<file path="src/rtl/alu_pkg.sv">
// alu_pkg: shared definitions for the multi-cycle ALU.
//   - op code constants (OP_AND .. OP_MUL)
//   - top-level FSM state type and iterative-unit operation kind
//   - helpers that classify ops as iterative (multi-cycle) or not
package alu_pkg;

    localparam logic [3:0] OP_AND  = 4'b0000;
    localparam logic [3:0] OP_OR   = 4'b0001;
    localparam logic [3:0] OP_ADD  = 4'b0010;
    localparam logic [3:0] OP_XOR  = 4'b0011;
    localparam logic [3:0] OP_SLL  = 4'b0100;
    localparam logic [3:0] OP_SRL  = 4'b0101;
    localparam logic [3:0] OP_SUB  = 4'b0110;
    localparam logic [3:0] OP_SLT  = 4'b0111;
    localparam logic [3:0] OP_SLTU = 4'b1000;
    localparam logic [3:0] OP_MUL  = 4'b1001;
    localparam logic [3:0] OP_SRA  = 4'b1101;

    typedef enum logic [1:0] {
        ST_IDLE,
        ST_BUSY,
        ST_DONE
    } state_t;

    typedef enum logic [1:0] {
        IT_SLL,
        IT_SRL,
        IT_SRA,
        IT_MUL
    } iter_kind_t;

    function automatic logic is_shift(input logic [3:0] op);
        return (op == OP_SLL) || (op == OP_SRL) || (op == OP_SRA);
    endfunction

    // A shift by zero completes on the single-cycle path; MUL is only
    // iterative when the multiplier is built in (otherwise it is undefined).
    function automatic logic is_multicycle(input logic [3:0] op,
                                           input logic       amt_nonzero,
                                           input logic       mul_en);
        return (is_shift(op) && amt_nonzero) || (mul_en && (op == OP_MUL));
    endfunction

    function automatic iter_kind_t iter_kind(input logic [3:0] op);
        iter_kind_t k;
        case (op)
            OP_SLL:  k = IT_SLL;
            OP_SRL:  k = IT_SRL;
            OP_SRA:  k = IT_SRA;
            default: k = IT_MUL;
        endcase
        return k;
    endfunction

endpackage

</file>
<file path="src/rtl/alu_mc_iter.sv">
// alu_iter_unit: iterative shifter / shift-add multiplier.
//   clk, reset  : clock, async active-high reset
//   flush       : abandons the current iteration
//   start       : load operands and begin (ignored while flush is high)
//   kind        : shift direction/type or multiply
//   opa, opb    : operands (opb is the multiplier for MUL)
//   amount      : shift distance (must be non-zero when start is used for a shift)
//   done        : high during the final iteration cycle
//   result_next : value the final iteration produces; valid while done=1
module alu_iter_unit
    import alu_pkg::*;
#(
    parameter int WIDTH = 32
) (
    input  logic                         clk,
    input  logic                         reset,
    input  logic                         flush,
    input  logic                         start,
    input  iter_kind_t                   kind,
    input  logic [WIDTH-1:0]             opa,
    input  logic [WIDTH-1:0]             opb,
    input  logic [$clog2(WIDTH)-1:0]     amount,
    output logic                         done,
    output logic [WIDTH-1:0]             result_next
);

    localparam int SHW = $clog2(WIDTH);

    logic             busy;
    iter_kind_t       kind_q;
    logic [WIDTH-1:0] acc;
    logic [WIDTH-1:0] mcand;
    logic [WIDTH-1:0] mplier;
    logic [SHW:0]     cnt;
    logic [WIDTH-1:0] acc_next;

    // One step of the current operation: shift by one bit, or add the
    // (already aligned) multiplicand when the current multiplier bit is set.
    always_comb begin
        acc_next = acc;
        unique case (kind_q)
            IT_SLL: acc_next = {acc[WIDTH-2:0], 1'b0};
            IT_SRL: acc_next = {1'b0, acc[WIDTH-1:1]};
            IT_SRA: acc_next = {acc[WIDTH-1], acc[WIDTH-1:1]};
            IT_MUL: acc_next = mplier[0] ? (acc + mcand) : acc;
        endcase
    end

    // The top captures result_next on the edge that ends the last iteration,
    // so done is asserted while the final step is still combinational.
    assign done        = busy && (cnt == (SHW+1)'(1));
    assign result_next = acc_next;

    always_ff @(posedge clk or posedge reset) begin
        if (reset) begin
            busy   <= 1'b0;
            kind_q <= IT_SLL;
            acc    <= '0;
            mcand  <= '0;
            mplier <= '0;
            cnt    <= '0;
        end else if (flush) begin
            busy <= 1'b0;
        end else if (start) begin
            busy   <= 1'b1;
            kind_q <= kind;
            mcand  <= opa;
            mplier <= opb;
            if (kind == IT_MUL) begin
                acc <= '0;
                cnt <= (SHW+1)'(WIDTH);
            end else begin
                acc <= opa;
                cnt <= {1'b0, amount};
            end
        end else if (busy) begin
            acc    <= acc_next;
            mcand  <= {mcand[WIDTH-2:0], 1'b0};
            mplier <= {1'b0, mplier[WIDTH-1:1]};
            cnt    <= cnt - (SHW+1)'(1);
            if (done) begin
                busy <= 1'b0;
            end
        end
    end

endmodule

</file>
<file path="src/rtl/alu_mc.sv">
// alu_mc: multi-cycle ALU with valid/ready handshakes and status flags.
//   clk, reset           : clock, async active-high reset
//   flush                : synchronous abort of in-flight op / pending result
//   in_valid, in_ready   : op handshake (in_ready only in IDLE)
//   op, source1, source2 : op code and operands (shift amount in source2[SHW-1:0])
//   out_valid, out_ready : result handshake; result/flags held while out_valid
//   result               : operation result
//   carry_out            : ADD carry / SUB borrow, else 0
//   overflow             : ADD/SUB signed overflow, else 0
//   zero, negative       : result == 0, result MSB
// Parameters: WIDTH (power of two, 8..64), MUL_EN (0 makes MUL undefined).
module alu_mc
    import alu_pkg::*;
#(
    parameter int WIDTH  = 32,
    parameter bit MUL_EN = 1'b1
) (
    input  logic             clk,
    input  logic             reset,
    input  logic             flush,
    input  logic             in_valid,
    output logic             in_ready,
    input  logic [3:0]       op,
    input  logic [WIDTH-1:0] source1,
    input  logic [WIDTH-1:0] source2,
    output logic             out_valid,
    input  logic             out_ready,
    output logic [WIDTH-1:0] result,
    output logic             carry_out,
    output logic             overflow,
    output logic             zero,
    output logic             negative
);

    localparam int SHW = $clog2(WIDTH);

    state_t           state;
    logic [SHW-1:0]   amount;
    logic             multi;
    logic             start;
    logic             iter_done;
    logic [WIDTH-1:0] iter_result;

    logic [WIDTH:0]   sum;
    logic [WIDTH:0]   diff;
    logic [WIDTH-1:0] sc_res;
    logic             sc_carry;
    logic             sc_ovf;

    assign amount = source2[SHW-1:0];
    assign multi  = is_multicycle(op, |amount, MUL_EN);
    assign start  = (state == ST_IDLE) && in_valid && !flush && multi;

    alu_iter_unit #(
        .WIDTH(WIDTH)
    ) u_iter (
        .clk         (clk),
        .reset       (reset),
        .flush       (flush),
        .start       (start),
        .kind        (iter_kind(op)),
        .opa         (source1),
        .opb         (source2),
        .amount      (amount),
        .done        (iter_done),
        .result_next (iter_result)
    );

    // Subtraction as A + ~B + 1: the extra MSB is the "no borrow" carry.
    assign sum  = {1'b0, source1} + {1'b0, source2};
    assign diff = {1'b0, source1} + {1'b0, ~source2} + (WIDTH+1)'(1);

    // Single-cycle datapath, evaluated on the raw inputs and captured at accept.
    // Shifts only reach this path with a zero amount, so they pass source1.
    always_comb begin
        sc_res   = '0;
        sc_carry = 1'b0;
        sc_ovf   = 1'b0;
        case (op)
            OP_AND: sc_res = source1 & source2;
            OP_OR:  sc_res = source1 | source2;
            OP_XOR: sc_res = source1 ^ source2;
            OP_ADD: begin
                sc_res   = sum[WIDTH-1:0];
                sc_carry = sum[WIDTH];
                sc_ovf   = (source1[WIDTH-1] == source2[WIDTH-1]) &&
                           (sum[WIDTH-1] != source1[WIDTH-1]);
            end
            OP_SUB: begin
                sc_res   = diff[WIDTH-1:0];
                sc_carry = ~diff[WIDTH];
                sc_ovf   = (source1[WIDTH-1] != source2[WIDTH-1]) &&
                           (diff[WIDTH-1] != source1[WIDTH-1]);
            end
            OP_SLT:  sc_res = {{(WIDTH-1){1'b0}}, ($signed(source1) < $signed(source2))};
            OP_SLTU: sc_res = {{(WIDTH-1){1'b0}}, (source1 < source2)};
            OP_SLL, OP_SRL, OP_SRA: sc_res = source1;
            default: sc_res = '0;
        endcase
    end

    always_ff @(posedge clk or posedge reset) begin
        if (reset) begin
            state     <= ST_IDLE;
            in_ready  <= 1'b1;
            out_valid <= 1'b0;
            result    <= '0;
            carry_out <= 1'b0;
            overflow  <= 1'b0;
            zero      <= 1'b0;
            negative  <= 1'b0;
        end else if (flush) begin
            // Result and flags are left as-is; only the handshake is cleared.
            state     <= ST_IDLE;
            in_ready  <= 1'b1;
            out_valid <= 1'b0;
        end else begin
            case (state)
                ST_IDLE: begin
                    if (in_valid) begin
                        in_ready <= 1'b0;
                        if (multi) begin
                            state <= ST_BUSY;
                        end else begin
                            state     <= ST_DONE;
                            out_valid <= 1'b1;
                            result    <= sc_res;
                            carry_out <= sc_carry;
                            overflow  <= sc_ovf;
                            zero      <= (sc_res == '0);
                            negative  <= sc_res[WIDTH-1];
                        end
                    end
                end
                ST_BUSY: begin
                    if (iter_done) begin
                        state     <= ST_DONE;
                        out_valid <= 1'b1;
                        result    <= iter_result;
                        carry_out <= 1'b0;
                        overflow  <= 1'b0;
                        zero      <= (iter_result == '0);
                        negative  <= iter_result[WIDTH-1];
                    end
                end
                ST_DONE: begin
                    if (out_ready) begin
                        state     <= ST_IDLE;
                        out_valid <= 1'b0;
                        in_ready  <= 1'b1;
                    end
                end
                default: begin
                    state     <= ST_IDLE;
                    out_valid <= 1'b0;
                    in_ready  <= 1'b1;
                end
            endcase
        end
    end

endmodule
</file>
<file path="config.mk">
export PLATFORM = ihp-sg13g2
export DESIGN_NAME = alu_mc
export DESIGN_NICKNAME = d
export VERILOG_FILES = /design/src/rtl/alu_pkg.sv /design/src/rtl/alu_mc_iter.sv /design/src/rtl/alu_mc.sv
export SDC_FILE = /design/constraint.sdc
export NUM_CORES = 1
export LEC_CHECK = 0
export BUFFER_PORTS_ARGS = -buffer_cell sg13g2_buf_4
export CAP_MARGIN = 40
export CORE_MARGIN = 25
export CORE_UTILIZATION = 65
export DETAILED_ROUTE_END_ITERATION = 7
export GPL_TIMING_DRIVEN = 0
export HOLD_SLACK_MARGIN = 0.06
export PLACE_DENSITY = 0.95
export SETUP_SLACK_MARGIN = 0.2
export SYNTH_ARGS = -nofsm -noshare
export SYNTH_HDL_FRONTEND = slang
export SYNTH_HIERARCHICAL = 1
export SYNTH_SLANG_ARGS = --single-unit
</file>
<file path="constraint.sdc">
create_clock -name clk -period 6.3 [get_ports clk]
set_clock_uncertainty 0.05 [all_clocks]
set_input_delay 0.63 -clock clk [delete_from_list [all_inputs] [get_ports clk]]
set_output_delay 0.63 -clock clk [all_outputs]
set_load 0.005 [all_outputs]
</file>
==> results.tsv, run 1 <==
stage	metric	value	unit
sta	max_freq	269	MHz
logic_synthesis	syn-num-nets	2296	
worst_setup_path	path_common_cell	buf_1	
worst_setup_path	critical_path.max_fanout	8	
worst_setup_path	crit_required	6.51	ns
cts	post_cts_resized	0	
finish	layout-drive-gt1-share	9.92	%
finish	nNetsFinal	2630	
detailed_routing	dr.pass1.iters	8	
floorplanning	dieArea	65600	sq um
finish	seq_area	7050	sq um
floorplanning	std_cell_rows	54	
worst_hold_path	min_path_type	reg2reg	
cts	cts.sinks	144	
cts	cts_tree	built	
worst_setup_path	crit_slowest_cell	a21oi_1	
logic_synthesis	syn_inst	2223	
worst_setup_path	arrival	3.93	ns
detailed_routing	drtIter0Drc	2806	
grt	gr-usage-metal4	6.14	%
finish	fill_cells	1785	
detailed_routing	finalWirelength	89.7	mm
sta	min_period	3.72	ns
floorplanning	taps	0	
grt	grtUsagemetal3	25.8	%
grt	grt_pass1_wl	133	mm
grt	grt-busiest-layer	Metal2	
grt	grt_usage	17.7	%
placement	dpl.hpwl	70.0	mm
status	violations	max-fanout violations	
sta	tightestPinTransition	0.528	ns
sta	whs	0.236	ns
floorplanning	initial_core_util	65.8	%
worst_setup_path	end_kind	register	
logic_synthesis	postSynthAreaPerCell	12.4	sq um
grt	grtUsagemetal2	40.8	%
grt	grt_max_degree	17	
sta	drv_fanout	1	
cts	cts-root-buf	buf_8	
floorplanning	die_w	256	um
worst_setup_path	critical_path_class	in2reg	
status	outcome	finished, violations left	
worst_setup_path	path_cells	buf_4, buf_1, buf_1, inv_1, nor3_1, nor4_1, inv_1, nor3_1, nor2b_1, buf_1, buf_1, inv_1, a21oi_1, buf_8, buf_1, nand3_1, o21ai_1, a21o_1	
sta	setup_tns	0	ns
cts	hold_buffers	0	
detailed_routing	viasPerCell	7.72	
logic_synthesis	synth_flop_cell	dfrbpq_1	
logic_synthesis	ys_seq_elements	144	
floorplanning	coreArea	41900	sq um
logic_synthesis	synth_cell_types	38	
floorplanning	die_h	256	um
finish	area_delta_synth_final	16.0	%
cts	postCtsSetupRepairBufs	0	
cts	max-clock-path-buffers	3	
logic_synthesis	syn-cell-area	27600	sq um
pwr	p_leak	875	nW
pwr	peakVddDrop	0.00550	V
pwr	p_per_area	158	nW/um^2
run	drv_cap	0	
detailed_routing	drc_errors	0	
worst_setup_path	start_kind	primary input	
cts	htreeDepth	5	
detailed_routing	post_drt_wl_per_cell	34.9	um
grt	gr-total-overflow	0	
placement	gp_congestion	0.573	
cts	insertion_delay	0.38	ns
detailed_routing	vias	19900	
logic_synthesis	ys_seq_area_share	25.6	%
placement	io_buffer_count	108	
grt	grt_pass1_vias	17800	
sta	rsz0062_at_grt	no	
sta	setup_viol	0	
cts	clk_pin_slew	0.03	ns
sta	slew_violations	0	
cts	cts_buffers	49	
detailed_routing	ant_nets	0	
worst_setup_path	max_stage_delay	0.48	ns
logic_synthesis	yosys_warnings	4	
floorplanning	io_pins	111	
finish	insertedDiodeCount	0	
sta	hold_violations	0	
sta	slew_headroom	78.9	%
grt	antenna_found_initial	0	
sta	timing.final.crit_share	59.1	%
finish	multiInputGateArea	17600	sq um
-- power breakdown --
| part | total (mW) | switching (mW) | internal [mW] |
|---|---|---|---|
| clock | 1.14 | 0.373 | 0.761 |
| combinational | 2.18 | 1.31 | 0.863 |
| sequential | 1.75 | 0.110 | 1.64 |
-- area by class of cell --
type / instances / share of cell area, %
plain buffers: 240 / 7.45
clock buffers: 49 / 4.70
multi-input cells: 1735 / 54.9
clock inverters: 16 / 0.272
inverters: 104 / 1.77
repair buffers: 283 / 8.86
flip-flops and latches: 144 / 22.0
-- cells in the mapped netlist (76+ instances only) --
library cell | count | area (sq um)
a21oi_1 | 199 | 1810
a221oi_1 | 93 | 1350
a22oi_1 | 76 | 824
and2_1 | 104 | 943
buf_1 | 167 | 1210
dfrbpq_1 | 144 | 7050
inv_1 | 103 | 561
nand2_1 | 212 | 1540
nand2b_1 | 78 | 708
nor2_1 | 169 | 1230
o21ai_1 | 290 | 2630
xnor2_1 | 81 | 1180
-- logic make-up (layout without fill, tap and decap cells) --
family          Yosys count  count (layout)  share of synthesized area, %
compound gates          699             699                          25.9
xor+xnor                119             119                          6.26
buf+inv                 344             692                          10.7
flops                   144             144                          25.6
mux                      70              70                          4.60
simple gates            847             847                          27.0
-- metrics by stage --
stage               instances  cell area, sq um  power (mW)  worst slack, ns  util, %
floorplan                2223             27600        3.14             3.37        -
global placement         2331             29200        3.65             2.69     69.6
detailed placement       2506             30400        3.80             2.50     72.6
CTS                      2571             32000        4.95             2.80     76.4
global route             2571             32000        5.24             2.54     76.4
finish                   2571             32000        5.06             2.58     76.4
-- sequential cells by signal, summed over array words and instances (netlist names) --
signal	cells
u_iter/kind_q	2
overflow	1
u_iter/busy	1
u_iter/mplier	32
in_ready	1
u_iter/cnt	6
carry_out	1
zero	1
out_valid	1
u_iter/mcand	32
result	32
u_iter/acc	32
state	2
-- layer usage --
metal | share of wire, % | wire (um) | vias up
Metal5 | 2.1 | 1860 | -
Metal4 | 20 | 18100 | 250
Metal3 | 40 | 35900 | 2324
Metal2 | 38 | 33800 | 8703
Metal1 | - | - | 8573
-- worst paths after layout --
path                                   from               end  slack, ns  cells past startpoint
setup / recovery                      op[2]    u_iter/acc[24]       2.58                     18
hold / removal             u_iter/mplier[4]  u_iter/mplier[4]       0.24                      2
max in group asynchronous             reset    u_iter/acc[31]       4.42                      6
setup reg to reg             u_iter/acc[12]              zero       2.67                     18
min in group asynchronous             reset        result[23]       0.76                      3
hold reg to reg            u_iter/mplier[4]  u_iter/mplier[4]       0.24                      2
-- critical path, delay by kind of cell --
kind | cells | cell delay (ns)
buffers and inverters | 10 | 1.72
and+or+nand+nor | 5 | 0.91
AOI/OAI and AO/OA | 3 | 0.68
-- layout by cell type, fill, tap and decap left out, drive strengths merged --
master	count
buf	572
o21ai	290
nand2	212
a21oi	204
nor2	173
dfrbpq	144
inv	120
and2	105
a221oi	93
xnor2	81
nand2b	78
a22oi	76
mux2	70
nand3	59
nor3	53
xor2	38
nor2b	37
a21o	36
nor4	36
or2	19
nand4	18
and3	15
or3	14
and4	14
or4	8
nand3b	6
(Power assumes the default switching activity.)
==> inputs of run 2 (changes only) <==
--- a/config.mk
+++ b/config.mk
@@ -8,11 +8,11 @@
 export BUFFER_PORTS_ARGS = -buffer_cell sg13g2_buf_4
 export CAP_MARGIN = 40
 export CORE_MARGIN = 25
-export CORE_UTILIZATION = 65
+export CORE_UTILIZATION = 57
 export DETAILED_ROUTE_END_ITERATION = 7
 export GPL_TIMING_DRIVEN = 0
 export HOLD_SLACK_MARGIN = 0.06
-export PLACE_DENSITY = 0.95
+export PLACE_DENSITY = 0.9
 export SETUP_SLACK_MARGIN = 0.2
 export SYNTH_ARGS = -nofsm -noshare
 export SYNTH_HDL_FRONTEND = slang
==> constraint.sdc (replaced) <==
create_clock -name clk -period 3.3 [get_ports clk]
set_clock_uncertainty 0.05 [all_clocks]
set_input_delay 0.33 -clock clk [delete_from_list [all_inputs] [get_ports clk]]
set_output_delay 0.33 -clock clk [all_outputs]
set_load 0.005 [all_outputs]
==> run 2 against run 1 <==
Compared with the run above: the flow still finishes with violations (max-fanout violations); cell area is 1.6% higher; die area is 11% higher; count of clock-buffer cells in the layout stayed put; clock power is 90% higher; first-iteration DRC count is 2.8% lower; register-to-register slack worse by 2.5 ns; combinational power is 97% higher; sequential power is 91% higher; via count is 0.22% higher.
==> results.tsv, run 2 (synthesized netlist as in run 1, its figures left out) <==
stage	metric	value	unit	change
worst_setup_path	path_cells	buf_16, buf_16, xnor2_1, nor4_2, a221oi_1, o21ai_1, buf_1, a221oi_1, buf_2, nor3_2, nor4_2, nor4_2, mux2_1, or3_1, nor4_2, and4_1, nand3_1, o21ai_1, o21ai_1, o21ai_1		
worst_hold_path	min_path_type	in2reg		
placement	gp_congestion	0.568		-0.86%
grt	grt_max_degree	17		unchanged
detailed_routing	ant_nets	0		unchanged
detailed_routing	dr.pass1.iters	6		-2
floorplanning	std_cell_rows	57		+5.6%
detailed_routing	viasPerCell	7.62		-1.3%
worst_setup_path	critical_path.max_fanout	3		-5
cts	cts_tree	built		
worst_setup_path	end_kind	register		
sta	rsz0062_at_grt	yes		
cts	cts_buffers	49		unchanged
sta	slew_headroom	81.6	%	+2.7 points
worst_setup_path	start_kind	register		
cts	max-clock-path-buffers	3		unchanged
finish	nNetsFinal	2669		+1.5%
floorplanning	initial_core_util	58.4	%	-7.4 points
floorplanning	taps	0		unchanged
cts	cts-root-buf	buf_8		
run	drv_cap	0		unchanged
pwr	p_leak	1170	nW	+34%
sta	max_freq	323	MHz	
sta	hold_violations	0		unchanged
floorplanning	dieArea	72900	sq um	+11%
grt	antenna_found_initial	0		unchanged
detailed_routing	drc_errors	0		unchanged
floorplanning	io_pins	111		unchanged
finish	insertedDiodeCount	0		unchanged
grt	grtUsagemetal3	21.9	%	-3.9 points
sta	setup_tns	0	ns	unchanged
pwr	peakVddDrop	0.00919	V	+67%
sta	timing.final.crit_share	93.9	%	
worst_setup_path	arrival	3.29	ns	-0.64 ns
grt	gr-usage-metal4	5.14	%	-1.0 points
grt	grt_pass1_wl	129	mm	-2.6%
grt	grt_pass1_vias	17600		-1.3%
grt	gr-total-overflow	0		unchanged
worst_setup_path	critical_path_class	reg2reg		
placement	io_buffer_count	108		unchanged
finish	area_delta_synth_final	17.8	%	
finish	final_cell_mix	367 x buf_1, 290 x o21ai_1, 210 x nand2_1		
floorplanning	coreArea	47300	sq um	+13%
worst_setup_path	cp_top_family	simple AND/OR/NAND/NOR gates		
grt	grtUsagemetal2	36.6	%	-4.2 points
detailed_routing	finalWirelength	88.9	mm	-0.96%
finish	layout_commonest_cell	buf_1		
worst_setup_path	max_stage_delay	0.24	ns	-0.24 ns
finish	layout-drive-gt1-share	11.0	%	+1.0 points
pwr	p_per_area	301	nW/um^2	+91%
sta	slew_violations	0		unchanged
sta	whs	0.117	ns	-0.119 ns
detailed_routing	drtIter0Drc	2728		-2.8%
worst_setup_path	crit_required	3.50	ns	-3.01 ns
sta	tightestPinTransition	0.460	ns	-0.0680 ns
cts	htreeDepth	5		unchanged
sta	min_period	3.10	ns	
status	violations	max-fanout violations		
worst_setup_path	crit_slowest_cell	nor4_2		
sta	setup_viol	0		unchanged
floorplanning	die_h	270	um	+5.5%
cts	clk_pin_slew	0.03	ns	about the same
grt	grt_usage	15.4	%	-2.3 points
status	outcome	finished, violations left		
detailed_routing	post_drt_wl_per_cell	34.0	um	-2.4%
cts	insertion_delay	0.39	ns	about the same
placement	dpl.hpwl	69.1	mm	-1.4%
finish	finish.utilization	68.8	%	-7.6 points
detailed_routing	vias	19900		+0.22%
worst_setup_path	path_buf_inv	4		-6
floorplanning	die_w	270	um	+5.5%
grt	grt-busiest-layer	Metal2		
sta	drv_fanout	1		unchanged
cts	cts.sinks	144		unchanged
-- run 2: final timing paths --
check                             startpoint           endpoint  slack (ns)  depth (start not counted)
max                           u_iter/acc[12]               zero        0.20                         20
min                              source2[31]  u_iter/mplier[31]        0.12                          3
max reg2reg                   u_iter/acc[12]               zero        0.20                         20
min reg2reg                u_iter/mplier[25]  u_iter/mplier[25]        0.23                          2
max in group asynchronous              reset   u_iter/kind_q[1]        1.84                          6
min in group asynchronous              reset          result[0]        0.39                          3
-- run 2: tightest hold or removal path, cell delays in order --
cell and delay (ns):
buf_4 0.06, a22oi_1 0.08, inv_1 0.04
-- run 2: metrics by stage --
step | worst slack [ns] | instance area, sq um | power (mW) | cells
after floorplan | 0.672 | 27600 | 5.99 | 2223
after global placement | 0.0692 | 29200 | 6.93 | 2331
after detailed placement | -0.212 | 30400 | 7.20 | 2506
final | 0.202 | 32500 | 9.80 | 2610
after global routing | 0.0998 | 32500 | 10.2 | 2610
after CTS | 0.248 | 32100 | 9.42 | 2574
-- run 2: final cells by class --
| type | instances | area (sq um) |
|---|---|---|
| Sequential cell | 144 | 7060 |
| Clock buffer | 49 | 1500 |
| Fill cell | 2193 | 14700 |
| Timing Repair Buffer | 322 | 3190 |
| Buffer | 240 | 2390 |
| Multi-Input combinational cell | 1735 | 17700 |
| Inverter | 104 | 568 |
| Clock inverter | 16 | 87.1 |
-- run 2: metal layers --
layer	up-vias	wire length (um)
Metal2	8849	35600
Metal1	8666	-
Metal5	-	749
Metal4	117	17500
Metal3	2262	35100
-- run 2: where the power goes --
part,internal [mW],switching [mW]
combinational,1.74,2.55
clock,1.45,0.715
sequential,3.13,0.209
-- run 2: what timing repair did --
action,CTS,global route
hold buffers,1,0
endpoints found under the setup margin,1,21
setup buffers,2,36
pin swaps,2,35
resized for setup,3,31
hold endpoints to repair,1,0
